`config.mk`:
```
export PLATFORM = asap7
export DESIGN_NAME = dpad_btn_conditioner
export DESIGN_NICKNAME = d
export VERILOG_FILES = /design/src/rtl/dpad_btn_conditioner.sv
export SDC_FILE = /design/constraint.sdc
export NUM_CORES = 1
export LEC_CHECK = 0
export ABC_CLOCK_PERIOD_IN_PS = 420
export BUFFER_PORTS_ARGS = -buffer_cell BUFx2_ASAP7_75t_R
export CELL_PAD_IN_SITES_DETAIL_PLACEMENT = 1
export CELL_PAD_IN_SITES_GLOBAL_PLACEMENT = 1
export CORE_MARGIN = 1
export CORE_UTILIZATION = 40
export CORNER = TC
export CTS_BUF_LIST = BUFx2_ASAP7_75t_R
export DETAILED_ROUTE_END_ITERATION = 10
export MAX_ROUTING_LAYER = M5
export PLACE_DENSITY_LB_ADDON = 0.1
export SYNTH_ARGS = -nofsm -noshare
export SYNTH_HDL_FRONTEND = slang
export SYNTH_SLANG_ARGS = --single-unit
export TNS_END_PERCENT = 100
```
`constraint.sdc`:
```
# times in ps, capacitances in fF
create_clock -name clk -period 420 [get_ports clk]
set_input_delay 42 -clock clk [delete_from_list [all_inputs] [get_ports clk]]
set_output_delay 42 -clock clk [all_outputs]
set_load 0.5 [all_outputs]
```
`src/rtl/dpad_btn_conditioner.sv`:
```
// Input conditioner for the d-pad LED-matrix editor buttons.
// Each raw active-low pin is synchronised and debounced on its own. The block
// then produces a clean active-high level and a one-cycle press pulse. Buttons
// selected in REPEAT_MASK also auto-repeat their pulse while held.
// Ports:
//   clk             system clock
//   rst             asynchronous reset, active-low
//   btn_n_i         raw button pins, active-low, asynchronous; bit order {B,A,right,down,up,left}
//   level_o         debounced button state, 1 = pressed
//   press_pulse_o   one-clk pulse on accepted press and on each auto-repeat
//   any_pressed_o   OR of level_o
module dpad_btn_conditioner #(
  parameter int unsigned      N_BTN        = 6,
  parameter int unsigned      DB_CYCLES    = 250000,
  parameter int unsigned      REPEAT_DELAY = 5000000,
  parameter int unsigned      REPEAT_RATE  = 1250000,
  parameter logic [N_BTN-1:0] REPEAT_MASK  = N_BTN'(6'b001111)
) (
  input  logic             clk,
  input  logic             rst,
  input  logic [N_BTN-1:0] btn_n_i,
  output logic [N_BTN-1:0] level_o,
  output logic [N_BTN-1:0] press_pulse_o,
  output logic             any_pressed_o
);

  localparam int unsigned DB_W = $clog2(DB_CYCLES);
  localparam int unsigned RMAX = (REPEAT_DELAY > REPEAT_RATE) ? REPEAT_DELAY : REPEAT_RATE;
  localparam int unsigned RC_W = $clog2(RMAX + 1);

  localparam logic [DB_W-1:0] DB_LAST  = DB_W'(DB_CYCLES - 1);
  localparam logic [RC_W-1:0] RD_LOAD  = RC_W'(REPEAT_DELAY - 1);
  localparam logic [RC_W-1:0] RR_LOAD  = RC_W'(REPEAT_RATE - 1);

  typedef enum logic [1:0] {IDLE, DELAY, REPEAT, HELD} rpt_state_e;

  logic [N_BTN-1:0] sync1_q, sync2_q;
  logic [N_BTN-1:0] s_c;
  logic [N_BTN-1:0] stable_q, stable_d;
  logic [DB_W-1:0]  dbcnt_q [N_BTN];
  logic [DB_W-1:0]  dbcnt_d [N_BTN];
  logic [N_BTN-1:0] level_q;
  logic             any_q;
  logic [N_BTN-1:0] pulse_q, pulse_d;
  rpt_state_e       state_q [N_BTN];
  rpt_state_e       state_d [N_BTN];
  logic [RC_W-1:0]  rcnt_q [N_BTN];
  logic [RC_W-1:0]  rcnt_d [N_BTN];

  // Two-flop synchroniser; reset value 1 means released.
  always_ff @(posedge clk or negedge rst) begin
    if (!rst) begin
      sync1_q <= '1;
      sync2_q <= '1;
    end else begin
      sync1_q <= btn_n_i;
      sync2_q <= sync1_q;
    end
  end

  assign s_c = ~sync2_q;

  // Debounce: a change must persist DB_CYCLES cycles; any bounce restarts the count.
  always_comb begin
    stable_d = stable_q;
    for (int i = 0; i < N_BTN; i++) begin
      dbcnt_d[i] = '0;
      if (s_c[i] != stable_q[i]) begin
        if (dbcnt_q[i] == DB_LAST) begin
          stable_d[i] = s_c[i];
        end else begin
          dbcnt_d[i] = dbcnt_q[i] + DB_W'(1);
        end
      end
    end
  end

  // Repeat FSM next state. level_q holds the previous stable value, so
  // stable_q vs level_q flags the edge in the cycle before level_o moves.
  always_comb begin
    pulse_d = '0;
    for (int i = 0; i < N_BTN; i++) begin
      state_d[i] = state_q[i];
      rcnt_d[i]  = rcnt_q[i];
      if (!stable_q[i] && level_q[i]) begin
        // Release wins over any repeat due this cycle.
        state_d[i] = IDLE;
        rcnt_d[i]  = '0;
      end else begin
        case (state_q[i])
          IDLE: begin
            if (stable_q[i] && !level_q[i]) begin
              pulse_d[i] = 1'b1;
              if (REPEAT_MASK[i]) begin
                state_d[i] = DELAY;
                rcnt_d[i]  = RD_LOAD;
              end else begin
                state_d[i] = HELD;
              end
            end
          end
          DELAY, REPEAT: begin
            if (rcnt_q[i] == '0) begin
              pulse_d[i] = 1'b1;
              state_d[i] = REPEAT;
              rcnt_d[i]  = RR_LOAD;
            end else begin
              rcnt_d[i]  = rcnt_q[i] - RC_W'(1);
            end
          end
          HELD:    state_d[i] = HELD;
          default: state_d[i] = IDLE;
        endcase
      end
    end
  end

  // Debounce, FSM and output registers.
  always_ff @(posedge clk or negedge rst) begin
    if (!rst) begin
      stable_q <= '0;
      level_q  <= '0;
      any_q    <= 1'b0;
      pulse_q  <= '0;
      for (int i = 0; i < N_BTN; i++) begin
        dbcnt_q[i] <= '0;
        state_q[i] <= IDLE;
        rcnt_q[i]  <= '0;
      end
    end else begin
      stable_q <= stable_d;
      level_q  <= stable_q;
      any_q    <= |stable_q;
      pulse_q  <= pulse_d;
      for (int i = 0; i < N_BTN; i++) begin
        dbcnt_q[i] <= dbcnt_d[i];
        state_q[i] <= state_d[i];
        rcnt_q[i]  <= rcnt_d[i];
      end
    end
  end

  assign level_o       = level_q;
  assign press_pulse_o = pulse_q;
  assign any_pressed_o = any_q;

endmodule
```
`asap7_excerpts/config.mk`:
```
# From asap7/config.mk (excerpt)
# The design's config.mk overrides what is set with ?=.
export DONT_USE_CELLS          = *x1p*_ASAP7* *xp*_ASAP7*
export DONT_USE_CELLS          += SDF* ICG*
export MIN_ROUTING_LAYER       ?= M2
export MIN_CLK_ROUTING_LAYER   ?= M4
export MAX_ROUTING_LAYER       ?= M7
```
`asap7_excerpts/tech.lef`:
```
# From asap7/lef/asap7_tech_1x_201209.lef (excerpt)
LAYER M2
  TYPE ROUTING ;
  DIRECTION HORIZONTAL ;
  WIDTH 0.018 ;
  PITCH 0.045 0.036 ;
END M2
LAYER M3
  TYPE ROUTING ;
  DIRECTION VERTICAL ;
  PITCH 0.036 ;
  WIDTH 0.018 ;
END M3
LAYER M4
  TYPE ROUTING ;
  DIRECTION HORIZONTAL ;
  PITCH 0.048 ;
  WIDTH 0.024 ;
END M4
LAYER M5
  TYPE ROUTING ;
  DIRECTION VERTICAL ;
  PITCH 0.048 ;
  WIDTH 0.024 ;
END M5
LAYER M6
  TYPE ROUTING ;
  DIRECTION HORIZONTAL ;
  PITCH 0.064 ;
  WIDTH 0.032 ;
END M6
LAYER M7
  TYPE ROUTING ;
  DIRECTION VERTICAL ;
  PITCH 0.064 ;
  WIDTH 0.032 ;
  TYPE ROUTING ;
  DIRECTION VERTICAL ;
END M7
# From asap7/lef/asap7sc7p5t_28_R_1x_220121a.lef (excerpt)
SITE asap7sc7p5t
  CLASS CORE ;
  SIZE 0.054 BY 0.270 ;
END asap7sc7p5t
```
`asap7_excerpts/setRC.tcl`:
```
# From asap7/setRC.tcl (excerpt)
# kohm/um and fF/um, for estimates until the routed wires are extracted.
set_layer_rc -layer M2 -resistance 4.62311E-02 -capacitance 1.84542E-01
set_layer_rc -layer M3 -resistance 3.63251E-02 -capacitance 1.53955E-01
set_layer_rc -layer M4 -resistance 2.03083E-02 -capacitance 1.89434E-01
set_layer_rc -layer M5 -resistance 1.93005E-02 -capacitance 1.71593E-01
set_layer_rc -layer M6 -resistance 1.18619E-02 -capacitance 1.76146E-01
set_layer_rc -layer M7 -resistance 1.25311E-02 -capacitance 1.47030E-01
set_wire_rc -signal -resistance 3.23151E-02 -capacitance 1.73323E-01
set_wire_rc -clock -resistance 5.13971E-02 -capacitance 1.44549E-01
```
`asap7_excerpts/cells.lib`:
```
/* An excerpt, not the whole library; the values are those that the flow read. Cells: for some kinds
   of gate, the type with the most total area after synthesis (run 1). Some cells of the worst setup
   path after synthesis (run 1) are included. Delay tables are given for some arcs of that path. All
   files have the units and conditions of the first. Everything else is left out. */
/* asap7/lib/NLDM/asap7sc7p5t_AO_RVT_TT_nldm_211120.lib.gz */
library (asap7sc7p5t_AO_RVT_TT_nldm_211120) {
  delay_model : table_lookup;
  capacitive_load_unit (1,ff);
  leakage_power_unit : "1pW";
  time_unit : "1ps";
  voltage_unit : "1V";
  nom_temperature : 25;
  nom_voltage : 0.7;
  operating_conditions (PVT_0P7V_25C) {
    process : 1;
    temperature : 25;
    voltage : 0.7;
  }
  cell (AO21x1_ASAP7_75t_R) {
    area : 0.08748;
    leakage_power () {
      value : 121.333;
    }
    pin (Y) {
      direction : output;
      function : "(A1 * A2) + (B)";
    }
    pin (A1) {
      direction : input;
      capacitance : 0.556025;
    }
    pin (A2) {
      direction : input;
      capacitance : 0.57002;
    }
    pin (B) {
      direction : input;
      capacitance : 0.570737;
    }
  }
}
/* asap7/lib/NLDM/asap7sc7p5t_SEQ_RVT_TT_nldm_220123.lib */
library (asap7sc7p5t_SEQ_RVT_TT_nldm_220123) {
  lu_table_template (delay_template_7x7) {
    variable_1 : input_net_transition;
    variable_2 : total_output_net_capacitance;
  }
  cell (DFFASRHQNx1_ASAP7_75t_R) {
    area : 0.37908;
    leakage_power () {
      value : 288.555;
    }
    pin (QN) {
      direction : output;
      function : "IQN";
      timing () {
        related_pin : "CLK";
        timing_sense : non_unate;
        timing_type : rising_edge;
        cell_fall (delay_template_7x7) {
          index_1 ("5, 10, 20, 40, 80, 160, 320");
          index_2 ("0.72, 1.44, 2.88, 5.76, 11.52, 23.04, 46.08");
          values ( \
            "52.3163, 58.133, 67.2161, 80.6453, 102.26, 141.037, 216.121", \
            "54.0278, 59.8579, 68.9454, 82.3745, 103.994, 142.767, 217.848", \
            "57.3852, 63.2169, 72.3062, 85.7377, 107.359, 146.133, 221.215", \
            "63.0432, 68.8819, 77.9739, 91.4094, 113.046, 151.79, 226.828", \
            "71.2421, 77.1001, 86.1947, 99.6339, 121.274, 160.028, 235.072", \
            "82.509, 88.3227, 97.4044, 110.844, 132.466, 171.227, 246.26", \
            "97.6352, 103.419, 112.47, 125.896, 147.549, 186.348, 261.403" \
          );
        }
      }
    }
    pin (CLK) {
      direction : input;
      capacitance : 0.462899;
    }
    pin (D) {
      direction : input;
      capacitance : 0.561679;
    }
    pin (RESETN) {
      direction : input;
      capacitance : 0.73979;
    }
    pin (SETN) {
      direction : input;
      capacitance : 1.07945;
    }
    ff (IQN,IQNN) {
      clear : "!SETN";
      clocked_on : "CLK";
      next_state : "!D";
      preset : "!RESETN";
    }
  }
}
/* asap7/lib/NLDM/asap7sc7p5t_SIMPLE_RVT_TT_nldm_211120.lib.gz */
library (asap7sc7p5t_SIMPLE_RVT_TT_nldm_211120) {
  lu_table_template (delay_template_7x7_x1) {
    variable_1 : input_net_transition;
    variable_2 : total_output_net_capacitance;
  }
  cell (AND2x2_ASAP7_75t_R) {
    area : 0.08748;
    pin (Y) {
      direction : output;
      function : "(A * B)";
      timing () {
        related_pin : "B";
        timing_sense : positive_unate;
        timing_type : combinational;
        cell_rise (delay_template_7x7_x1) {
          index_1 ("5, 10, 20, 40, 80, 160, 320");
          index_2 ("1.44, 2.88, 5.76, 11.52, 23.04, 46.08, 92.16");
          values ( \
            "19.3874, 22.9997, 29.2926, 41.028, 63.9819, 109.645, 200.823", \
            "21.042, 24.6474, 30.9179, 42.684, 65.5665, 111.298, 202.421", \
            "24.0901, 27.6689, 33.958, 45.7099, 68.6626, 114.338, 205.529", \
            "29.1856, 32.8519, 39.2134, 50.9233, 73.883, 119.549, 210.757", \
            "35.9253, 39.6315, 46.0417, 57.8838, 80.9535, 126.654, 217.862", \
            "44.7857, 48.6958, 55.1477, 66.9493, 90.0904, 136.087, 227.247", \
            "55.5272, 59.9823, 66.7524, 78.5316, 101.355, 147.208, 238.648" \
          );
        }
      }
    }
    pin (A) {
      direction : input;
      capacitance : 0.483326;
    }
    pin (B) {
      direction : input;
      capacitance : 0.526322;
    }
  }
  cell (AND3x1_ASAP7_75t_R) {
    area : 0.08748;
    leakage_power () {
      value : 100.76;
    }
    pin (Y) {
      direction : output;
      function : "(A * B * C)";
    }
    pin (A) {
      direction : input;
      capacitance : 0.589755;
    }
    pin (B) {
      direction : input;
      capacitance : 0.553015;
    }
    pin (C) {
      direction : input;
      capacitance : 0.55229;
    }
  }
  cell (NAND2x1_ASAP7_75t_R) {
    area : 0.08748;
    leakage_power () {
      value : 91.2355;
    }
    pin (Y) {
      direction : output;
      function : "(!A) + (!B)";
    }
    pin (A) {
      direction : input;
      capacitance : 0.990183;
    }
    pin (B) {
      direction : input;
      capacitance : 0.990331;
    }
  }
  cell (OR5x1_ASAP7_75t_R) {
    area : 0.11664;
    pin (Y) {
      direction : output;
      function : "(A) + (B) + (C) + (D) + (E)";
      timing () {
        related_pin : "D";
        timing_sense : positive_unate;
        timing_type : combinational;
        cell_fall (delay_template_7x7_x1) {
          index_1 ("5, 10, 20, 40, 80, 160, 320");
          index_2 ("0.72, 1.44, 2.88, 5.76, 11.52, 23.04, 46.08");
          values ( \
            "44.6908, 49.2115, 56.4954, 68.3549, 88.8618, 127.063, 201.907", \
            "45.8259, 50.3696, 57.6235, 69.4994, 90.048, 128.197, 203.048", \
            "47.8468, 52.3726, 59.6515, 71.5095, 92.0576, 130.219, 205.047", \
            "51.3961, 55.9351, 63.1926, 75.0521, 95.6129, 133.757, 208.621", \
            "56.8545, 61.5112, 68.937, 80.9289, 101.544, 139.736, 214.59", \
            "64.6444, 69.4907, 77.1637, 89.4684, 110.467, 149.096, 224.027", \
            "76.0607, 81.3462, 89.5397, 102.439, 123.923, 162.694, 238.036" \
          );
        }
      }
    }
    pin (A) {
      direction : input;
      capacitance : 0.516661;
    }
    pin (B) {
      direction : input;
      capacitance : 0.469667;
    }
    pin (C) {
      direction : input;
      capacitance : 0.468006;
    }
    pin (D) {
      direction : input;
      capacitance : 0.468636;
    }
    pin (E) {
      direction : input;
      capacitance : 0.505944;
    }
  }
  cell (XNOR2x2_ASAP7_75t_R) {
    area : 0.16038;
    leakage_power () {
      value : 236.537;
    }
    pin (Y) {
      direction : output;
      function : "(A * B) + (!A * !B)";
    }
    pin (A) {
      direction : input;
      capacitance : 0.972655;
    }
    pin (B) {
      direction : input;
      capacitance : 0.940348;
    }
  }
}
```
### Word level (Yosys, flattened, before mapping)

Index checks and enable logic that the tools add are counted.

| word-level totals | value |
|---|---|
| register bits | 289 |
| input bits | 8 |
| output and inout port bits | 13 |
| logic and storage cells | 231 |

| operators by class | value |
|---|---|
| add/subtract/negate cells | 12 |
| equal/unequal tests | 42 |
| multiplexer cells | 82 |
| bitwise gates (word level) | 1 |
| reduce and logical (&&, ||, !) cells | 65 |

Operators by type and width:

| operator | number |
|---|---|
| 23-bit two-way mux | 18 |
| 18-bit two-way mux | 12 |
| 23-bit one-hot mux with 2 select lines | 4 |
| 23-bit zero test | 6 |
| 23-bit by 1-bit subtractor with 23-bit output (second input constant) | 6 |
| 18-bit by 1-bit adder with 18-bit output (second input constant) | 6 |
| 18-bit equality test (second input constant) | 6 |
| 2-bit two-way mux | 18 |
| 3-bit inequality test (second input constant) | 12 |
| 2-bit one-hot mux with 3 select lines | 6 |
| 2-bit AND reduction | 16 |
| 2-bit equality test (second input constant) | 12 |
| 1-bit two-way mux | 18 |
| 2-bit by 1-bit equality test with 1-bit output (second input constant) | 6 |
| 1-bit logical AND | 12 |
| 1-bit zero test | 12 |
| 2-bit zero test | 6 |
| 1-bit one-hot mux with 2 select lines | 6 |
| 3-bit nonzero test | 4 |
| 2-bit OR reduction | 6 |
| 1-bit inequality test | 6 |
| 6-bit NOT | 1 |
| 6-bit OR reduction | 1 |
| 2-bit nonzero test | 2 |

### Logic depth before layout (Yosys ltp)

Gate-level depths: netlist (run 1).

| logic depth | value |
|---|---|
| depth in word-level cells | 5 |
| depth in mapped cells | 9 |
| depth with buffers taken out | 6 |

### Worst setup path before layout (run 1)

OpenSTA, ideal clock, no wires.

| timing | value |
|---|---|
| path type | register -> register |
| start point | register dbcnt_q[18] (netlist name) |
| end point | register dbcnt_q[35] (netlist name) |
| library setup time | 18.7 ps |
| data arrival time | 357.2 ps |
| required time | 401.3 ps |
| setup slack | 44.1 ps |
| cell stages (with the launch flop) | 9 |
| path buffers | 2 |
| path through | DFFASRHQNx1 -> OR4x1 -> BUFx3 -> OR5x1 -> BUFx3 -> OR5x1 -> OR3x1 -> XOR2x2 -> AND2x2 |

RTL lines:

| item | RTL line | RTL |
|---|---|---|
| start, declared | 40 | `logic [DB_W-1:0] dbcnt_q [N_BTN];` |
| start signal, assigned by index | 136 | `dbcnt_q[i] <= dbcnt_d[i];` |

### The excerpt's cells in the synthesized netlist (run 1)

Instances and area:

| cell type | number | area of all instances (um^2) |
|---|---|---|
| DFFASRHQNx1 | 289 | 109.554 |
| AND3x1 | 155 | 13.559 |
| AO21x1 | 114 | 9.973 |
| NAND2x1 | 114 | 9.973 |
| AND2x2 | 101 | 8.835 |
| XNOR2x2 | 44 | 7.057 |
| OR5x1 | 12 | 1.400 |
| types not in the excerpt (24) | 625 | 59.297 |
| all cells | 1,454 | 219.648 |

### Cell delays on the worst setup path before layout (run 1)

OpenSTA, ideal clock, no wires.

| launch | value |
|---|---|
| path type | register -> register |
| clock arrival at the launching flip-flop | 0.0 ps |

Arc by arc:

| cell type | arc | edge in and out | input transition (ps) | fanout | load (fF) | cell delay (ps) |
|---|---|---|---|---|---|---|
| DFFASRHQNx1 | CLK to QN | rise to fall | 0.0 | 5 | 3.51 | 68.4 |
| OR4x1 | D to Y | fall to fall | 42.1 | 1 | 0.63 | 42.7 |
| BUFx3 | A to Y | fall to fall | 13.6 | 8 | 5.11 | 24.8 |
| OR5x1 | D to Y | fall to fall | 16.1 | 1 | 0.63 | 46.5 |
| BUFx3 | A to Y | fall to fall | 15.6 | 6 | 4.47 | 24.7 |
| OR5x1 | E to Y | fall to fall | 14.8 | 4 | 3.01 | 59.8 |
| OR3x1 | C to Y | fall to fall | 32.4 | 2 | 1.51 | 37.3 |
| XOR2x2 | B to Y | fall to rise | 17.8 | 1 | 0.53 | 34.6 |
| AND2x2 | B to Y | rise to rise | 8.9 | 1 | 0.56 | 18.5 |

| end of the path | value |
|---|---|
| data arrival time | 357.2 ps |
| required time | 401.3 ps |
| setup slack | 44.1 ps |

==> results of run 1 <==
==> sequential cells by signal, indices dropped and copies added (netlist names) <==
name / cells
sync1_q: 6
rcnt_q: 138
level_o: 6
press_pulse_o: 6
sync2_q: 6
stable_q: 6
any_pressed_o: 1
dbcnt_q: 108
state_q: 12
==> stage by stage <==
stage               utilization  hold WS [ps]  setup slack (ps)  cells
CTS                       0.453          1.63              39.6   2024
global route              0.453          4.92              32.4   2029
global placement          0.436          46.8              49.5   1900
detailed placement        0.436          47.3              46.7   1900
finish                    0.453          21.0              38.8   2029
floorplan                     -          15.3              44.1   1742
==> power groups by stage <==
| stage | Combinational, W | Clock [W] | Sequential, W |
|---|---|---|---|
| 2_1_floorplan | 0.0000347 | 0 | 0.000477 |
| 3_3_place_gp | 0.0000563 | 0 | 0.000477 |
| 3_5_place_dp | 0.0000563 | 0 | 0.000477 |
| 4_1_cts | 0.0000630 | 0.000496 | 0.000462 |
| 5_1_grt | 0.0000694 | 0.000532 | 0.000462 |
| 6_report | 0.0000640 | 0.000479 | 0.000462 |
==> cells in the mapped netlist (16+ instances only) <==
| cell | number |
|---|---|
| AND2x2 | 101 |
| AND3x1 | 155 |
| AND4x1 | 68 |
| AND5x1 | 25 |
| AO21x1 | 114 |
| AOI21x1 | 32 |
| BUFx2 | 51 |
| DFFASRHQNx1 | 289 |
| INVx1 | 113 |
| NAND2x1 | 114 |
| NOR2x1 | 39 |
| OA211x2 | 16 |
| OA21x2 | 49 |
| OAI21x1 | 48 |
| OR2x2 | 37 |
| OR3x1 | 49 |
| OR4x1 | 21 |
| XNOR2x2 | 44 |
| XOR2x2 | 27 |
==> worst max-delay path by stage <==
stage                  end  slack, ps  cells after the start
5_1_grt        dbcnt_q[35]         32                      6
4_1_cts        dbcnt_q[35]         40                      6
2_1_floorplan  dbcnt_q[35]         44                      8
6_report       dbcnt_q[35]         39                      6
3_5_place_dp   dbcnt_q[35]         47                      6
3_3_place_gp   dbcnt_q[35]         49                      6
==> layer usage <==
| metal | up-vias | GRT usage |
|---|---|---|
| M7 | - | - |
| M6 | 0 | - |
| M5 | 0 | 0.0200 |
| M4 | 91 | 0.0159 |
| M3 | 424 | 0.159 |
| M2 | 8601 | 0.190 |
| M1 | 5549 | - |
==> placed cells by master, fill, tap and decap left out, types with 27 or more instances in the layout <==
| master | n |
|---|---|
| OA21x2 | 49 |
| XOR2x2 | 27 |
| OAI21x1 | 48 |
| XNOR2x2 | 44 |
| OR2x2 | 37 |
| NAND2x1 | 114 |
| AO21x1 | 114 |
| INVx1 | 113 |
| AOI21x1 | 32 |
| OR3x1 | 49 |
| AND2x2 | 101 |
| AND3x1 | 155 |
| DFFASRHQNx1 | 289 |
| AND4x1 | 68 |
| BUFx2 | 127 |
| NOR2x1 | 39 |
| TIEHIx1 | 289 |
==> area by class of cell <==
cell class,instances,share of cell area
repair buffers,81,0.0269
tie cells,289,0.0514
clock inverters,20,0.00492
multi-input cells,998,0.411
well taps,172,0.0204
inverters,113,0.0201
flip-flops and latches,289,0.445
clock buffers,67,0.0198
==> critical path, cell delays in order, from the launching register on <==
cell and delay [ps]:
DFFASRHQNx1 82, OR4x1 50, OR5x1 71, OR5x1 67
OR3x1 39, XOR2x2 35, AND2x2 19
==> cells by family (layout without fill, tap and decap cells) <==
group	Yosys count	count (layout)	share of synthesized area
simple gates	622	622	0.259
compound gates	302	302	0.148
fa+ha+maj	3	3	0.00179
other cells	1	289	0.000199
xor+xnor	71	71	0.0518
buf+inv	166	281	0.0402
flops	289	289	0.499
==> flow_metrics.py, run 1 <==
metrics = {
    "floorplan": {
        "rows": 86,
        "start_util": 0.405,
        "die_h_um": 25.4,
        "ios": 21,
        "dieWidth_um": 25.4,
        "core_um2": 543,
        "die-area_um2": 647,
    },
    "timing": {
        "grt_setup_unrepaired": "no",
        "setup_violations": 0,
        "timing.fmax_ghz": 2.62,
        "hold_viol": 0,
        "worst_pin_slew_ps": 196,
        "timing.final.crit_share": 0.908,
        "final.min_clock_period_ps": 381,
        "maxSlewViolCount": 0,
        "tns_ps": 0,
        "finalClockSkew_ps": 13.7,
        "slew_headroom": 0.387,
    },
    "cts": {
        "clk_path_buf_depth": 3,
        "cts_hold_buf": 37,
        "htree_levels": 2,
        "path_clk_slew_ps": 31,
        "cts_tree": "done",
        "post-cts-setup-buffers": 0,
        "clock_sinks": 289,
        "clk_latency_ps": 114,
        "clock-root-buffer": "BUFx2",
        "numCtsBuffers": 54,
    },
    "logic_synthesis": {
        "synth_area_leader_cell": "DFFASRHQNx1",
        "netlist_instances": 1454,
        "synth_area_leaders": "DFFASRHQNx1 (50%), AND3x1 (6.2%), AO21x1 (4.5%)",
        "yosysSeqAreaShare": 0.499,
        "async_flop_share": 1.00,
        "synthesis.area_um2": 220,
        "ys_ff_latch": 289,
        "ys_warn_count": 1,
        "avgSynthCellArea_um2": 0.151,
        "netlist.area_leader.share": 0.499,
        "yosysUniqueCellTypes": 31,
        "synthFlopType": "DFFASRHQNx1",
    },
    "worst_hold_path": {
        "min_path_type": "input pin to asynchronous set/reset pin",
    },
    "setup_path": {
        "ff2ff_setup_slack_ps": 39,
        "critPathArrivalTime_ps": 474,
        "r2r_cells": 6,
        "worst-setup-path-type": "flip-flop to flip-flop",
        "r2r-start": "dbcnt_q[22]",
        "setup.worst_path.start": "dbcnt_q[22]",
        "path_max_fanout": 6,
        "critPathRequiredTime_ps": 513,
        "reg2reg_to": "dbcnt_q[35]",
        "cp-end-kind": "flip-flop",
        "startpoint_type": "flip-flop",
    },
    "drt": {
        "drc_errors": 0,
        "drt_iter0_drc": 316,
        "m3WireLength_um": 2070,
        "wl_um": 4190,
        "wire_per_inst_um": 2.06,
        "top_layer": "M5",
        "dr.pass1.iters": 3,
        "dr_wl_m4_um": 230,
        "ant_nets": 0,
        "vias": 14700,
        "wl_m2_um": 1770,
        "vias_per_cell": 7.23,
    },
    "global_route": {
        "grt_pass1_wl_um": 6840,
        "grt_pass1_vias": 13900,
        "grt_overflow": 0,
        "track_usage": 0.103,
        "grt_max_degree": 108,
    },
    "final_layout": {
        "final_nets": 1834,
        "multi_input_area_um2": 101,
        "synthToLayoutAreaGrowth_pct": 12.0,
        "stdcell_area_um2": 246,
        "antennaDiodeCount": 0,
        "layout-drive-gt1-share": 0.240,
        "seq_area_um2": 110,
        "nFillCells": 3425,
    },
    "power": {
        "p_comb_frac": 0.064,
        "switchingPower_w": 0.000361,
        "p_leak_nw": 193,
        "switching_share": 0.360,
        "intPower_w": 0.000643,
        "finalPower_w": 0.00100,
        "p_clk_frac": 0.476,
        "pwr-share-seq": 0.460,
        "ir_worst_vdd_mv": 1.04,
        "power.density_nw_per_um2": 4080,
    },
    "placement": {
        "place_area_um2": 237,
        "port_buffers": 20,
        "detailed_place_hpwl_um": 2740,
        "place_congestion": 0.578,
    },
    "flow_run": {
        "cap_violations": 0,
    },
    "outcome": {
        "status": "finished, final reports clean",
    },
}
(Power assumes the default switching activity.)
==> run 2: changes to the inputs <==
--- a/config.mk
+++ b/config.mk
@@ -7,7 +7,7 @@
 export LEC_CHECK = 0
 export ABC_CLOCK_PERIOD_IN_PS = 420
 export BUFFER_PORTS_ARGS = -buffer_cell BUFx2_ASAP7_75t_R
-export CELL_PAD_IN_SITES_DETAIL_PLACEMENT = 1
+export CELL_PAD_IN_SITES_DETAIL_PLACEMENT = 0
 export CELL_PAD_IN_SITES_GLOBAL_PLACEMENT = 1
 export CORE_MARGIN = 1
 export CORE_UTILIZATION = 40
==> flow_metrics.py, run 2 (synthesized netlist as in run 1, its figures left out) <==
metrics = {
    "global_route": {
        "grt_use_m2": 0.186,
        "grt_pass1_wl_um": 6510,
        "grt_pass1_vias": 13300,
        "use_m3": 0.146,
        "busiest_layer": "M2",
        "grt_overflow": 0,
        "track_usage": 0.0981,
        "use_m4": 0.0204,
        "grt_max_degree": 109,
    },
    "cts": {
        "clk_latency_ps": 114,
        "clock_sinks": 289,
        "numCtsBuffers": 55,
        "clock-root-buffer": "BUFx2",
        "clk_path_buf_depth": 3,
        "cts_tree": "done",
        "htree_levels": 2,
        "post-cts-setup-buffers": 0,
        "path_clk_slew_ps": 25,
    },
    "floorplan": {
        "die_h_um": 25.4,
        "rows": 86,
        "dieWidth_um": 25.4,
        "die-area_um2": 647,
        "start_util": 0.405,
        "ios": 21,
        "core_um2": 543,
    },
    "drt": {
        "vias": 14500,
        "m3WireLength_um": 1930,
        "dr.pass1.iters": 4,
        "drt_iter0_drc": 285,
        "drc_errors": 0,
        "dr_wl_m4_um": 256,
        "wire_per_inst_um": 1.97,
        "wl_um": 4020,
        "vias_per_cell": 7.08,
        "wl_m2_um": 1720,
        "ant_nets": 0,
    },
    "final_layout": {
        "top_regs": "rcnt_q (138), dbcnt_q (108), state_q (12)",
        "largest_register_ffs": 138,
        "nFillCells": 2825,
        "layout-drive-gt1-share": 0.246,
        "synthToLayoutAreaGrowth_pct": 12.5,
        "fin_util": 0.455,
        "final_nets": 1835,
        "final_cell_mix": "DFFASRHQNx1 (289), TIEHIx1 (289), AND3x1 (155)",
        "top_register": "rcnt_q",
        "antennaDiodeCount": 0,
    },
    "power": {
        "switching_share": 0.352,
        "p_leak_nw": 194,
        "p_comb_frac": 0.061,
        "pwr-share-seq": 0.443,
        "p_clk_frac": 0.496,
        "switchingPower_w": 0.000368,
        "intPower_w": 0.000675,
        "ir_worst_vdd_mv": 1.11,
        "power.density_nw_per_um2": 4220,
    },
    "timing": {
        "tns_ps": 0,
        "maxSlewViolCount": 0,
        "finalClockSkew_ps": 12.7,
        "hold_viol": 0,
        "setup_violations": 0,
        "slew_headroom": 0.242,
        "final.min_clock_period_ps": 380,
        "timing.fmax_ghz": 2.63,
        "grt_setup_unrepaired": "no",
        "timing.final.crit_share": 0.904,
        "whs_ps": 17.9,
        "worst_pin_slew_ps": 242,
    },
    "setup_path": {
        "worst-setup-path-type": "flip-flop to flip-flop",
        "ff2ff_setup_slack_ps": 40,
        "reg2reg_to": "dbcnt_q[35]",
        "cp-end-kind": "flip-flop",
        "startpoint_type": "flip-flop",
        "r2r_cells": 6,
        "critPathArrivalTime_ps": 475,
        "critPathCapture": "dbcnt_q[35]",
        "setup.worst_path.start": "dbcnt_q[22]",
        "path_max_fanout": 6,
        "critPathRequiredTime_ps": 516,
        "r2r-start": "dbcnt_q[22]",
    },
    "flow_run": {
        "cap_violations": 0,
    },
    "outcome": {
        "status": "finished, final reports clean",
    },
    "placement": {
        "place_congestion": 0.578,
        "detailed_place_hpwl_um": 2580,
        "port_buffers": 20,
    },
    "worst_hold_path": {
        "min_path_type": "input pin to asynchronous set/reset pin",
    },
}
## run 2: cell types whose count changed in the layout (fill, tap and decap cells not counted)
cell and delta:
INVx4 +1, INVx3 -1, BUFx2 +14
## run 2: power groups by stage
| stage | sequential [W] | clock (W) | combinational (W) |
|---|---|---|---|
| after floorplan | 0.000477 | 0 | 0.0000347 |
| after global placement | 0.000477 | 0 | 0.0000563 |
| after detailed placement | 0.000477 | 0 | 0.0000563 |
| after CTS | 0.000462 | 0.000536 | 0.0000636 |
| after global routing | 0.000462 | 0.000569 | 0.0000692 |
| final | 0.000462 | 0.000517 | 0.0000638 |
## run 2: repair_timing
item | CTS | global route
hold endpoints to repair | 117 | 1
endpoints found under the setup margin | 0 | 0
hold buffers | 41 | 1
## run 2: worst min-delay path by stage
stage                     from  slack (ps)    endpoint  cells after the start
floorplan                  rst          15  sync1_q[0]                      0
global placement    sync1_q[5]          47  sync2_q[5]                      1
detailed placement  sync1_q[1]          47  sync2_q[1]                      1
CTS                 btn_n_i[0]         0.7  sync1_q[0]                      6
global route               rst           4   rcnt_q[6]                      6
finish                     rst          18  rcnt_q[33]                      6
## run 2: critical path, cell delays in order, from the launching register on
cell and delay [ps]:
DFFASRHQNx1 81, OR4x1 50, OR5x1 70, OR5x1 67, OR3x1 39, XOR2x2 35, AND2x2 19
## run 2: metrics by stage
step | cells | worst slack (ps) | power [W] | cell area, um2
finish | 2043 | 40.3 | 0.00104 | 247
global route | 2043 | 33.5 | 0.00110 | 247
CTS | 2042 | 41.1 | 0.00106 | 247
detailed placement | 1900 | 49.6 | 0.000534 | 237
global placement | 1900 | 49.5 | 0.000533 | 237
floorplan | 1742 | 44.1 | 0.000511 | 232
## run 2: area by class of cell
type                    instances  area (um2)  share of cell area
well taps                     172        5.02              0.0203
inverters                     113        4.94              0.0200
clock inverters                20        1.22             0.00496
clock buffers                  81        5.90              0.0239
multi-input cells             998         101               0.410
tie cells                     289        12.6              0.0512
repair buffers                 81        6.62              0.0268
flip-flops and latches        289         110               0.443
## run 2: metal layers
layer / up-vias / share of wire
M1: 5564 / -
M6: 0 / 0
M7: - / 0
M2: 8331 / 0.43
M4: 93 / 0.064
M5: 0 / 0.028
M3: 479 / 0.48
==> run 3: changes to the inputs <==
--- a/config.mk
+++ b/config.mk
@@ -6,7 +6,7 @@
 export NUM_CORES = 1
 export LEC_CHECK = 0
 export ABC_CLOCK_PERIOD_IN_PS = 420
-export BUFFER_PORTS_ARGS = -buffer_cell BUFx2_ASAP7_75t_R
+export BUFFER_PORTS_ARGS = -buffer_cell BUFx4_ASAP7_75t_R
 export CELL_PAD_IN_SITES_DETAIL_PLACEMENT = 0
 export CELL_PAD_IN_SITES_GLOBAL_PLACEMENT = 1
 export CORE_MARGIN = 1
==> flow_metrics.py, run 3 (synthesized netlist as in run 1, its figures left out) <==
metrics = {
    "outcome": {
        "status": "finished, final reports clean",
    },
    "global_route": {
        "use_m3": 0.147,
        "grt_use_m2": 0.186,
        "grt_max_degree": 82,
        "grt_pass1_vias": 13400,
        "track_usage": 0.0975,
        "grt_pass1_wl_um": 6520,
        "grt_overflow": 0,
        "use_m4": 0.0155,
        "busiest_layer": "M2",
    },
    "power": {
        "switchingPower_w": 0.000359,
        "intPower_w": 0.000667,
        "finalPower_w": 0.00103,
        "power.density_nw_per_um2": 4160,
        "switching_share": 0.350,
        "p_comb_frac": 0.062,
        "pwr-share-seq": 0.451,
        "p_clk_frac": 0.488,
        "p_leak_nw": 195,
        "ir_worst_vdd_mv": 1.04,
    },
    "final_layout": {
        "synthToLayoutAreaGrowth_pct": 12.3,
        "fin_util": 0.454,
        "top_register": "rcnt_q",
        "final_cell_mix": "DFFASRHQNx1 (289), TIEHIx1 (289), AND3x1 (155)",
        "largest_register_ffs": 138,
        "antennaDiodeCount": 0,
        "seq_area_um2": 110,
        "multi_input_area_um2": 101,
        "nFillCells": 2828,
        "final_nets": 1824,
        "layout-drive-gt1-share": 0.239,
        "top_regs": "rcnt_q (138), dbcnt_q (108), state_q (12)",
    },
    "drt": {
        "drt_iter0_drc": 311,
        "vias_per_cell": 7.14,
        "drc_errors": 0,
        "ant_nets": 0,
        "wl_um": 3930,
        "dr.pass1.iters": 4,
        "vias": 14500,
        "wire_per_inst_um": 1.94,
    },
    "timing": {
        "hold_viol": 0,
        "worst_pin_slew_ps": 139,
        "timing.fmax_ghz": 2.66,
        "final.min_clock_period_ps": 375,
        "maxSlewViolCount": 0,
        "grt_setup_unrepaired": "no",
        "whs_ps": 23.6,
        "finalClockSkew_ps": 9.59,
        "setup_violations": 0,
        "tns_ps": 0,
        "timing.final.crit_share": 0.893,
        "slew_headroom": 0.564,
    },
    "floorplan": {
        "ios": 21,
        "die-area_um2": 647,
        "start_util": 0.405,
        "dieWidth_um": 25.4,
        "core_um2": 543,
        "die_h_um": 25.4,
        "rows": 86,
    },
    "placement": {
        "detailed_place_hpwl_um": 2580,
        "place_congestion": 0.579,
        "port_buffers": 20,
    },
    "setup_path": {
        "path_max_fanout": 6,
        "critPathCapture": "dbcnt_q[35]",
        "startpoint_type": "flip-flop",
        "r2r_cells": 6,
        "setup.worst_path.start": "dbcnt_q[22]",
        "slowest_delay_ps": 81,
        "critPathRequiredTime_ps": 513,
        "crit_chain": "OR4x1 -> OR5x1 -> OR5x1 -> OR3x1 -> XOR2x2 -> AND2x2",
        "reg2reg_to": "dbcnt_q[35]",
        "path_common_cell": "OR5x1",
        "critPathSlowestCell": "DFFASRHQNx1",
        "cp-end-kind": "flip-flop",
        "ff2ff_setup_slack_ps": 45,
        "worst-setup-path-type": "flip-flop to flip-flop",
        "critPathArrivalTime_ps": 469,
        "r2r-start": "dbcnt_q[22]",
    },
    "cts": {
        "cts_tree": "done",
        "post-cts-setup-buffers": 0,
        "path_clk_slew_ps": 25,
        "clk_path_buf_depth": 3,
        "numCtsBuffers": 54,
        "cts_hold_buf": 36,
        "clock_sinks": 289,
        "htree_levels": 2,
        "clk_latency_ps": 109,
        "clock-root-buffer": "BUFx2",
    },
    "worst_hold_path": {
        "min_path_type": "input pin to flip-flop",
    },
    "flow_run": {
        "cap_violations": 0,
    },
}
run 3: worst min-delay path by stage:
stage,startpoint,cells after the start,endpoint
final,btn_n_i[0],6,sync1_q[0]
after global routing,btn_n_i[4],6,sync1_q[4]
after CTS,btn_n_i[3],6,sync1_q[3]
after detailed placement,sync1_q[3],1,sync2_q[3]
after global placement,sync1_q[1],1,sync2_q[1]
after floorplan,rst,0,sync1_q[0]
run 3: metal layers:
metal  share of wire  routed length [um]  vias to the layer above
M1                 -                   -                     5536
M5             0.026                 103                        0
M6                 0                   0                        0
M7                 0                   0                        -
M2              0.44                1710                     8367
M4             0.054                 214                       93
M3              0.48                1900                      474
run 3: final cells by class:
class	count	share of cell area
multi-input combinational	998	0.410
sequential	289	0.444
tap	172	0.0203
clock buffer	79	0.0233
timing repair buffer	71	0.0273
clock inverter	15	0.00355
inverter	113	0.0200
tie	289	0.0512
run 3: stage by stage:
step / setup WS [ps] / cells / area, um2
after floorplan: 44.1 / 1742 / 232
after global placement: 50.6 / 1896 / 237
after detailed placement: 49.4 / 1896 / 237
after CTS: 46.1 / 2026 / 247
after global routing: 35.3 / 2026 / 247
final: 44.8 / 2026 / 247
run 3: worst max-delay path: cells and delay by family (launching register included):
family	cells	cell delay, ps
xor+xnor	1	35
flops	1	81
simple gates	5	244
run 3: power by group through the flow:
stage / sequential (W) / combinational, W / clock (W)
after floorplan: 0.000477 / 0.0000347 / 0
after global placement: 0.000477 / 0.0000571 / 0
after detailed placement: 0.000477 / 0.0000571 / 0
after CTS: 0.000462 / 0.0000635 / 0.000519
after global routing: 0.000462 / 0.0000688 / 0.000555
final: 0.000462 / 0.0000633 / 0.000500
